### config.mk
export PLATFORM = ihp-sg13g2
export DESIGN_NAME = instruction_fetch
export DESIGN_NICKNAME = d
export VERILOG_FILES = /design/src/rtl/instruction_fetch.sv
export SDC_FILE = /design/constraint.sdc
export NUM_CORES = 1
export LEC_CHECK = 0
export CORE_UTILIZATION = 40
export DETAILED_ROUTE_END_ITERATION = 16
export DONT_BUFFER_PORTS = 1
export GPL_TIMING_DRIVEN = 0
export PLACE_DENSITY = 0.65
export SKIP_LAST_GASP = 1
export SYNTH_ARGS = -nofsm -noshare
export SYNTH_HDL_FRONTEND = slang
export SYNTH_SLANG_ARGS = --single-unit
### constraint.sdc
create_clock -name clk -period 1.5 [get_ports clk]
set_clock_uncertainty 0.15 [all_clocks]
set_input_delay 0.15 -clock clk [delete_from_list [all_inputs] [get_ports clk]]
set_output_delay 0.15 -clock clk [all_outputs]
set_load 0.05 [all_outputs]
### src/rtl/instruction_fetch.sv
// IF stage: program counter, req/ack instruction-memory reads, one-entry park
// buffer for responses that land during a load-use stall, and squash of stale reads.
module instruction_fetch #(
  parameter logic [31:0] RESET_PC = 32'h0000_0000
) (
  input  logic        clk,
  input  logic        rst_n,
  input  logic        lw_hazard,
  input  logic        branch_taken,
  input  logic [31:0] branch_target,
  output logic        imem_req,
  output logic [31:0] imem_addr,
  input  logic        imem_ack,
  input  logic [31:0] imem_rdata,
  output logic [31:0] instruction_IF,
  output logic [31:0] PC_IF,
  output logic        valid_IF
);

  typedef enum logic [1:0] {IDLE, FETCH, HOLD, DROP} state_t;

  state_t      state;
  logic [31:0] pc;
  logic [31:0] pc_plus4;
  logic [31:0] stale_addr;
  logic [31:0] buf_instr;
  logic [31:0] buf_pc;

  always_comb begin
    pc_plus4  = pc + 32'd4;
    imem_req  = (state == FETCH) || (state == DROP);
    imem_addr = (state == DROP) ? stale_addr : pc;
  end

  always_ff @(posedge clk or negedge rst_n) begin
    if (!rst_n) begin
      state          <= IDLE;
      pc             <= RESET_PC;
      stale_addr     <= '0;
      buf_instr      <= '0;
      buf_pc         <= '0;
      instruction_IF <= '0;
      PC_IF          <= '0;
      valid_IF       <= 1'b0;
    end else begin
      // Default output action: bubble unless stalled; branches always bubble.
      // Loads of a real instruction below override this.
      if (branch_taken || !lw_hazard) begin
        instruction_IF <= '0;
        valid_IF       <= 1'b0;
      end

      case (state)
        IDLE: begin
          state <= FETCH;
          if (branch_taken) pc <= branch_target;
        end

        FETCH: begin
          if (branch_taken) begin
            pc <= branch_target;
            if (!imem_ack) begin
              stale_addr <= pc;
              state      <= DROP;
            end
          end else if (imem_ack) begin
            pc <= pc_plus4;
            if (lw_hazard) begin
              buf_instr <= imem_rdata;
              buf_pc    <= pc_plus4;
              state     <= HOLD;
            end else begin
              instruction_IF <= imem_rdata;
              PC_IF          <= pc_plus4;
              valid_IF       <= 1'b1;
            end
          end
        end

        HOLD: begin
          if (branch_taken) begin
            pc    <= branch_target;
            state <= FETCH;
          end else if (!lw_hazard) begin
            instruction_IF <= buf_instr;
            PC_IF          <= buf_pc;
            valid_IF       <= 1'b1;
            state          <= FETCH;
          end
        end

        DROP: begin
          // The stale read keeps the bus until acked; a branch only retargets pc.
          if (branch_taken) pc <= branch_target;
          if (imem_ack) state <= FETCH;
        end

        default: state <= IDLE;
      endcase
    end
  end

endmodule

==> impl_metrics.prom, run 1 <==
# TYPE chip_impl_metric gauge
chip_impl_info{name="run_status",value="finished with violations"} 1
chip_impl_info{name="failed_checks",value="hold timing, fanout limit, setup timing"} 1
chip_impl_metric{name="fin_ws",unit="ps"} -223
chip_impl_metric{name="die_x",unit="um"} 245
chip_impl_metric{name="multi_input_comb_area",unit="mm^2"} 0.00715
chip_impl_metric{name="num-fill-cells",unit=""} 2036
chip_impl_metric{name="via_count",unit=""} 8646
chip_impl_metric{name="synth.ff_latch_count",unit=""} 195
chip_impl_metric{name="number_of_cell_rows",unit=""} 55
chip_impl_metric{name="grt_overflow",unit=""} 0
chip_impl_metric{name="drive_gt1_frac",unit=""} 0.293
chip_impl_metric{name="wl",unit="um"} 48200
chip_impl_metric{name="post_synth.cell_area_avg",unit="um^2"} 18.7
chip_impl_metric{name="die_area",unit="mm^2"} 0.0600
chip_impl_metric{name="clkSinkCount",unit=""} 195
chip_impl_metric{name="worstPathBufferInverterCount",unit=""} 4
chip_impl_info{name="crit_path_frequent_cell",value="sg13g2_buf_8"} 1
chip_impl_metric{name="power.ir.vdd_worst",unit="mV"} 19.1
chip_impl_metric{name="tap-cell-count",unit=""} 0
chip_impl_metric{name="place_congestion",unit=""} 0.520
chip_impl_metric{name="hold_viol_final",unit=""} 195
chip_impl_metric{name="drt_iter0_markers",unit=""} 479
chip_impl_metric{name="post-route-drc-count",unit=""} 0
chip_impl_metric{name="slew_viol_final",unit=""} 0
chip_impl_metric{name="layout.nets",unit=""} 1329
chip_impl_metric{name="clock.fmax",unit="MHz"} 581
chip_impl_metric{name="synthesis.instances",unit=""} 943
chip_impl_metric{name="setup_tns",unit="ps"} -19430
chip_impl_metric{name="boundaryPins",unit=""} 167
chip_impl_metric{name="drtPass1Iterations",unit=""} 6
chip_impl_metric{name="number_of_antenna_violations_at_the_first_check_in_global_routing",unit=""} 0
chip_impl_metric{name="core_area",unit="mm^2"} 0.0436
chip_impl_info{name="cts_tree",value="built"} 1
chip_impl_metric{name="first_global_vias",unit=""} 8551
chip_impl_metric{name="critical_path.max_fanout",unit=""} 8
chip_impl_info{name="criticalPathCategory",value="reg -> reg"} 1
chip_impl_metric{name="dieHeight",unit="um"} 245
chip_impl_metric{name="yosysWarnings",unit=""} 1
chip_impl_metric{name="post_route_design_area",unit="mm^2"} 0.0253
chip_impl_metric{name="p_leak",unit="uW"} 1.44
chip_impl_metric{name="synth.lib_cells_used.distinct",unit=""} 33
chip_impl_metric{name="avgViaCountPerCell",unit=""} 6.86
chip_impl_info{name="holdCritPathClass",value="in -> async"} 1
chip_impl_metric{name="placedCellCount",unit=""} 1012
chip_impl_info{name="startpoint_kind_of_the_worst_setup_timing_path",value="flop"} 1
chip_impl_metric{name="fin_total_pwr",unit="uW"} 17400
chip_impl_metric{name="grt_first_pass_wirelength",unit="um"} 67400
chip_impl_metric{name="final_cell_count_no_fill",unit=""} 1261
chip_impl_metric{name="areaGrowthSynthToFinish",unit="%"} 43.2
chip_impl_metric{name="synth_fp_nets",unit=""} 1012
chip_impl_metric{name="synth_area",unit="mm^2"} 0.0176
chip_impl_metric{name="count_of_port_buffers_added_during_placement",unit=""} 0
chip_impl_metric{name="required",unit="ps"} 1590
chip_impl_metric{name="drv_fanout",unit=""} 1
chip_impl_metric{name="timing.hold.ws",unit="ps"} -198
chip_impl_metric{name="timing.final.setup_violations",unit=""} 199
chip_impl_metric{name="synth.top_cell.area_share",unit=""} 0.541
chip_impl_info{name="grt_setup_unrepaired",value="true"} 1
chip_impl_info{name="synthTopCellsByArea",value="sg13g2_dfrbpq_1 54%, sg13g2_mux2_1 10%, sg13g2_o21ai_1 4.2%, sg13g2_a21oi_1 2.6%, sg13g2_nand2_1 2.5%"} 1
chip_impl_metric{name="p_per_area",unit="mW/mm^2"} 687
chip_impl_metric{name="insertion_delay",unit="ps"} 370
chip_impl_metric{name="cp_data_arrival_time",unit="ps"} 1810
chip_impl_metric{name="route.antenna.remaining_nets",unit=""} 0
chip_impl_metric{name="max_stage_delay",unit="ps"} 290
chip_impl_metric{name="cts_buffer_depth",unit=""} 3
chip_impl_metric{name="detailed_place.area",unit="mm^2"} 0.0181
chip_impl_metric{name="seq_area",unit="mm^2"} 0.00956
chip_impl_metric{name="fin_crit_sh",unit=""} 1.15
chip_impl_metric{name="largest_net_degree_at_the_start_of_global_routing",unit=""} 196
chip_impl_metric{name="final_util",unit=""} 0.580
chip_impl_info{name="worstSetupEndpointType",value="flop"} 1
chip_impl_info{name="synth_largest_area_cell",value="sg13g2_dfrbpq_1"} 1
chip_impl_info{name="crit_path_cell_trace",value="buf_8 > buf_8 > nor2b_2 > and2_1 > buf_2 > buf_8 > nand4_1 > xor2_1 > o21ai_1"} 1
chip_impl_metric{name="routedWlPerCell",unit="um"} 38.2
chip_impl_metric{name="layout_min_cycle_time",unit="ps"} 1720
chip_impl_metric{name="dpl.hpwl",unit="um"} 31700
chip_impl_info{name="cts_root_buf",value="sg13g2_buf_8"} 1
chip_impl_metric{name="synth.yosys.seq_area_share",unit=""} 0.541
chip_impl_metric{name="initial_utilization",unit=""} 0.405
chip_impl_info{name="crit_path_top_delay_cell",value="sg13g2_dfrbpq_2"} 1
chip_impl_metric{name="worst-r2r-setup-slack",unit="ps"} -220
chip_impl_metric{name="timing.slew.headroom",unit=""} 0.870
chip_impl_info{name="synth-main-ff-cell",value="sg13g2_dfrbpq_1"} 1
chip_impl_metric{name="level_count_of_the_clock_h_tree",unit=""} 5
chip_impl_metric{name="timing_worst_slew_pin_value",unit="ps"} 326
chip_impl_metric{name="maxCapViolCount",unit=""} 0
chip_impl_info{name="critPathTopFamily",value="simple AND/OR/NAND/NOR gates"} 1
chip_impl_metric{name="grtUsageTotal",unit=""} 0.0986
chip_impl_metric{name="clkSlewWorstSetupHoldPaths",unit="ps"} 30
chip_impl_metric{name="diodes",unit=""} 0
chip_impl_metric{name="tritoncts.num_buffers",unit=""} 49
-- state kept, by name, indices dropped and copies added, names as in the netlist --
name / cells
PC_IF: 32
buf_instr: 32
buf_pc: 32
instruction_IF: 32
pc: 32
stale_addr: 32
state: 2
valid_IF: 1
-- placed cells by master (no fill, tap or decap), drive strengths merged, types with 7 or more instances in the layout --
cell type / synthesis / final
dlygate4sd3: 0 / 66
a221oi: 14 / 14
o21ai: 81 / 81
and4: 9 / 9
or4: 7 / 7
xor2: 14 / 14
nand2: 61 / 61
and2: 7 / 7
xnor2: 29 / 29
a22oi: 39 / 39
dfrbpq: 195 / 195
nor3: 22 / 22
a21oi: 52 / 52
nand4: 30 / 30
nor2: 48 / 48
mux2: 100 / 100
nor4: 9 / 9
nand3: 30 / 30
inv: 59 / 62
buf: 104 / 353
-- what timing repair did --
item | CTS | global route
endpoints found under the setup margin | 224 | 205
resized for setup | 299 | 157
pin swaps | 76 | 57
hold buffers | 66 | 0
endpoints found under the hold margin | 98 | 0
setup buffers | 93 | 54
-- layer usage --
metal	vias to the layer above	wire, um	share of wire	global-route usage
Metal1	4094	-	-	-
Metal2	4157	24700	0.51	0.241
Metal3	381	20800	0.43	0.156
Metal4	14	2600	0.054	0.00626
Metal5	-	52	0.0011	0
-- power breakdown --
part           total [uW]  internal, uW  switching, uW
Clock                4840          3170           1670
Combinational        2980          1540           1440
Sequential           9540          8520           1020
Total               17400         13200           4140
-- logic make-up (layout without fill, tap and decap cells) --
| logic type | after synthesis | count (layout) | share of synthesized area |
|---|---|---|---|
| and+or+nand+nor | 252 | 252 | 0.133 |
| buffers and inverters | 163 | 481 | 0.0801 |
| xor gates and xnor gates | 43 | 43 | 0.0354 |
| muxes | 100 | 100 | 0.103 |
| DFF | 195 | 195 | 0.541 |
| AOI/OAI and AO/OA | 190 | 190 | 0.107 |
-- synth_stat cells (5+ instances only) --
cell type / instances
sg13g2_a21oi_1: 51
sg13g2_a221oi_1: 14
sg13g2_a22oi_1: 39
sg13g2_and2_1: 7
sg13g2_and3_1: 6
sg13g2_and4_1: 8
sg13g2_buf_1: 46
sg13g2_buf_2: 37
sg13g2_buf_4: 8
sg13g2_buf_8: 13
sg13g2_dfrbpq_1: 195
sg13g2_inv_1: 59
sg13g2_mux2_1: 100
sg13g2_nand2_1: 61
sg13g2_nand2b_1: 6
sg13g2_nand3_1: 30
sg13g2_nand3b_1: 6
sg13g2_nand4_1: 30
sg13g2_nor2_1: 47
sg13g2_nor3_1: 22
sg13g2_nor4_1: 5
sg13g2_o21ai_1: 81
sg13g2_or4_1: 7
sg13g2_xnor2_1: 29
sg13g2_xor2_1: 14
-- final timing paths --
check	start	end	cells past startpoint
max	state[0]	pc[21]	9
min	rst_n	stale_addr[21]	0
max reg2reg	state[0]	pc[21]	9
min reg2reg	stale_addr[5]	stale_addr[5]	2
max in group asynchronous	rst_n	state[1]	0
min in group clk	lw_hazard	PC_IF[31]	4
-- worst register-to-register path, stage by stage, from the launching register on --
cell and delay, ps:
sg13g2_dfrbpq_2 290, sg13g2_buf_8 130, sg13g2_buf_8 70, sg13g2_nor2b_2 120
sg13g2_and2_1 140, sg13g2_buf_2 130, sg13g2_buf_8 110, sg13g2_nand4_1 220
sg13g2_xor2_1 150, sg13g2_o21ai_1 90
-- cell type report --
cell class / count / share of cell area
Timing Repair Buffer: 278 / 0.196
Clock inverter: 3 / 0.000646
Multi-Input combinational cell: 585 / 0.283
Inverter: 59 / 0.0127
Sequential cell: 195 / 0.378
Clock buffer: 49 / 0.0595
Buffer: 92 / 0.0699
-- per-stage QoR --
stage | setup slack, ps | hold slack [ps]
detailed placement | -890 | 100
global route | -309 | 3.73
global placement | -319 | 99.5
CTS | -171 | 25.4
floorplan | 3.29 | 95.6
finish | -223 | -198
(Power assumes the default switching activity.)
==> inputs of run 2 (changes only) <==
Settings changed: ABC_AREA set to 1, PLACE_DENSITY 0.65 to 0.66.
==> impl_metrics.prom, run 2 <==
# TYPE chip_impl_metric gauge
chip_impl_metric{name="maxCapViolCount",unit=""} 0
chip_impl_info{name="holdCritPathClass",value="in -> reg"} 1
chip_impl_metric{name="clock.fmax",unit="MHz"} 410
chip_impl_metric{name="num-fill-cells",unit=""} 1990
chip_impl_info{name="synthTopCellsByArea",value="sg13g2_dfrbpq_1 59%, sg13g2_o21ai_1 10%, sg13g2_a21oi_1 7.2%, sg13g2_inv_1 4.5%, sg13g2_nor2_1 4.3%"} 1
chip_impl_metric{name="synth_area",unit="mm^2"} 0.0162
chip_impl_metric{name="layout_min_cycle_time",unit="ps"} 2440
chip_impl_info{name="worstSetupEndpointType",value="flop"} 1
chip_impl_metric{name="timing.final.setup_violations",unit=""} 184
chip_impl_metric{name="initial_utilization",unit=""} 0.411
chip_impl_metric{name="required",unit="ps"} 1570
chip_impl_metric{name="areaGrowthSynthToFinish",unit="%"} 37.3
chip_impl_metric{name="synthesis.instances",unit=""} 998
chip_impl_metric{name="p_leak",unit="uW"} 1.30
chip_impl_metric{name="timing_worst_slew_pin_value",unit="ps"} 496
chip_impl_metric{name="critical_path.max_fanout",unit=""} 4
chip_impl_metric{name="power.share.sequential",unit=""} 0.508
chip_impl_metric{name="count_of_port_buffers_added_during_placement",unit=""} 0
chip_impl_metric{name="place_congestion",unit=""} 0.547
chip_impl_metric{name="synth.top_cell.area_share",unit=""} 0.589
chip_impl_metric{name="dieHeight",unit="um"} 236
chip_impl_info{name="cts_root_buf",value="sg13g2_buf_8"} 1
chip_impl_metric{name="drv_fanout",unit=""} 6
chip_impl_metric{name="final_util",unit=""} 0.564
chip_impl_metric{name="tritoncts.num_buffers",unit=""} 49
chip_impl_metric{name="seq_area",unit="mm^2"} 0.00956
chip_impl_metric{name="p_int",unit="uW"} 15300
chip_impl_info{name="cts_tree",value="built"} 1
chip_impl_metric{name="post_place_worst_slack",unit="ps"} -1590
chip_impl_info{name="layout_common_cells",value="191 x sg13g2_dfrbpq_1, 183 x sg13g2_o21ai_1, 126 x sg13g2_inv_1, 124 x sg13g2_buf_1, 89 x sg13g2_a21oi_1"} 1
chip_impl_metric{name="drt_iter0_markers",unit=""} 619
chip_impl_metric{name="synth.lib_cells_used.distinct",unit=""} 26
chip_impl_metric{name="cts_buffer_depth",unit=""} 3
chip_impl_metric{name="detailed_place.area",unit="mm^2"} 0.0167
chip_impl_metric{name="drive_gt1_frac",unit=""} 0.198
chip_impl_metric{name="power.switching_fraction",unit=""} 0.309
chip_impl_info{name="synth_largest_area_cell",value="sg13g2_dfrbpq_1"} 1
chip_impl_info{name="layout.cells.most_common",value="sg13g2_dfrbpq_1"} 1
chip_impl_metric{name="grt_first_pass_wirelength",unit="um"} 61600
chip_impl_metric{name="largest_net_degree_at_the_start_of_global_routing",unit=""} 196
chip_impl_metric{name="grt_overflow",unit=""} 0
chip_impl_metric{name="number_of_cell_rows",unit=""} 52
chip_impl_metric{name="power.ir.vdd_worst",unit="mV"} 18.4
chip_impl_metric{name="yosysWarnings",unit=""} 1
chip_impl_metric{name="share_clk_of_total_power",unit=""} 0.218
chip_impl_info{name="synth_most_common_cell",value="sg13g2_dfrbpq_1"} 1
chip_impl_metric{name="die_area",unit="mm^2"} 0.0559
chip_impl_metric{name="first_global_vias",unit=""} 8267
chip_impl_metric{name="slew_viol_final",unit=""} 0
chip_impl_metric{name="post_synth.cell_area_avg",unit="um^2"} 16.3
chip_impl_metric{name="setup_tns",unit="ps"} -67790
chip_impl_metric{name="multi_input_comb_area",unit="mm^2"} 0.00584
chip_impl_metric{name="diodes",unit=""} 0
chip_impl_metric{name="route.antenna.remaining_nets",unit=""} 0
chip_impl_metric{name="dpl.hpwl",unit="um"} 29200
chip_impl_metric{name="via_count",unit=""} 8371
chip_impl_info{name="grt_setup_unrepaired",value="true"} 1
chip_impl_metric{name="p_sw",unit="uW"} 6840
chip_impl_metric{name="synth.ff_latch_count",unit=""} 195
chip_impl_info{name="failed_checks",value="fanout limit, setup timing"} 1
chip_impl_metric{name="routedWlPerCell",unit="um"} 35.1
chip_impl_info{name="criticalPathCategory",value="reg -> reg"} 1
chip_impl_metric{name="insertion_delay",unit="ps"} 370
chip_impl_metric{name="level_count_of_the_clock_h_tree",unit=""} 5
chip_impl_metric{name="p_per_area",unit="mW/mm^2"} 993
chip_impl_info{name="run_status",value="finished with violations"} 1
chip_impl_metric{name="post-route-drc-count",unit=""} 0
chip_impl_metric{name="core_area",unit="mm^2"} 0.0395
chip_impl_metric{name="layout.nets",unit=""} 1343
chip_impl_metric{name="cp_data_arrival_time",unit="ps"} 2510
chip_impl_metric{name="wl",unit="um"} 44800
chip_impl_metric{name="clkSlewWorstSetupHoldPaths",unit="ps"} 30
chip_impl_metric{name="boundaryPins",unit=""} 167
chip_impl_metric{name="drtPass1Iterations",unit=""} 5
chip_impl_metric{name="comb_power_share",unit=""} 0.274
chip_impl_info{name="synth-main-ff-cell",value="sg13g2_dfrbpq_1"} 1
chip_impl_metric{name="timing.slew.headroom",unit=""} 0.802
chip_impl_metric{name="die_x",unit="um"} 236
chip_impl_metric{name="number_of_antenna_violations_at_the_first_check_in_global_routing",unit=""} 0
chip_impl_info{name="startpoint_kind_of_the_worst_setup_timing_path",value="flop"} 1
chip_impl_metric{name="placedCellCount",unit=""} 1059
chip_impl_metric{name="clkSinkCount",unit=""} 195
chip_impl_metric{name="post_route_design_area",unit="mm^2"} 0.0223
chip_impl_metric{name="fin_crit_sh",unit=""} 1.63
chip_impl_metric{name="avgViaCountPerCell",unit=""} 6.57
chip_impl_metric{name="grtUsageTotal",unit=""} 0.0971
chip_impl_metric{name="final_cell_count_no_fill",unit=""} 1275
chip_impl_metric{name="synth.yosys.seq_area_share",unit=""} 0.589
chip_impl_metric{name="hold_viol_final",unit=""} 0
chip_impl_info{name="synth_common_cells",value="195 x sg13g2_dfrbpq_1, 183 x sg13g2_o21ai_1, 134 x sg13g2_inv_1, 129 x sg13g2_a21oi_1, 97 x sg13g2_nor2_1"} 1
chip_impl_metric{name="fin_ws",unit="ps"} -938
chip_impl_metric{name="tap-cell-count",unit=""} 0
chip_impl_metric{name="synth_fp_nets",unit=""} 1067
run 2: final cells by class:
type / count / share of cell area
buffer: 59 / 0.0448
multi-input combinational: 604 / 0.262
inverter: 134 / 0.0348
clock buffer: 49 / 0.0675
timing repair buffer: 231 / 0.161
sequential: 195 / 0.429
clock inverter: 3 / 0.000733
run 2: logic make-up (layout without fill, tap and decap cells):
kind of cell           Yosys count  in the layout  synth area share
AO/OA/AOI/OAI                  365            365             0.213
XOR/XNOR                        16             16            0.0143
multiplexers                     3              3           0.00335
flip-flops                     195            195             0.589
buffers and inverters          199            476            0.0756
AND/OR/NAND/NOR                220            220             0.105
run 2: worst paths after layout:
path | start | end | slack, ps | depth (start not counted)
min in group asynchronous | rst_n | stale_addr[28] | 320 | 2
min reg2reg | stale_addr[0] | stale_addr[0] | 140 | 2
max reg2reg | pc[3] | pc[28] | -940 | 19
min | branch_taken | pc[7] | 110 | 5
max | pc[3] | pc[28] | -940 | 19
max in group asynchronous | rst_n | buf_instr[9] | 120 | 4
run 2: routing by layer:
layer   vias to the layer above  part of all wire  GRT usage  wire (um)
Metal1                     4035                 -          -          -
Metal2                     4018              0.49      0.230      21900
Metal3                      312              0.46      0.161      20400
Metal4                        6             0.054    0.00450       2420
Metal5                        -           0.00060          0         27
run 2: power by group through the flow:
stage                     Clock, uW  Combinational [uW]  Sequential [uW]
after CTS                      4850                4340            11200
after global routing           5060                6510            11400
final                          4820                6070            11200
after floorplan                   0                3100            11000
after global placement            0                3850            11200
after detailed placement          0                4070            11300
run 2: stage by stage:
stage	power, uW	hold WS [ps]
finish	22100	106
floorplan	14100	95.6
global route	23000	101
CTS	20400	-227
global placement	15100	102
detailed placement	15300	105
run 2: worst max-delay path: stages, from the launching register on:
cell and delay [ps]:
sg13g2_dfrbpq_2 200, sg13g2_nand2_2 70, sg13g2_nor3_2 100, sg13g2_nand4_1 170, sg13g2_nor3_2 120, sg13g2_buf_8 110, sg13g2_nand4_1 90, sg13g2_buf_2 110
sg13g2_nor3_2 90, sg13g2_nand4_1 170, sg13g2_nor3_2 170, sg13g2_nand4_1 140, sg13g2_buf_4 110, sg13g2_buf_1 80, sg13g2_buf_8 80, sg13g2_inv_2 40
sg13g2_a21oi_2 60, sg13g2_nor2_2 90, sg13g2_o21ai_1 80, sg13g2_o21ai_1 70
run 2: timing repair:
| item | CTS | global route |
|---|---|---|
| hold buffers | 69 | 9 |
| resized for setup | 36 | 279 |
| gates cloned | 0 | 0 |
| setup buffers | 72 | 71 |
| setup endpoints to repair | 216 | 222 |
| endpoints found under the hold margin | 279 | 55 |
| pin swaps | 16 | 51 |
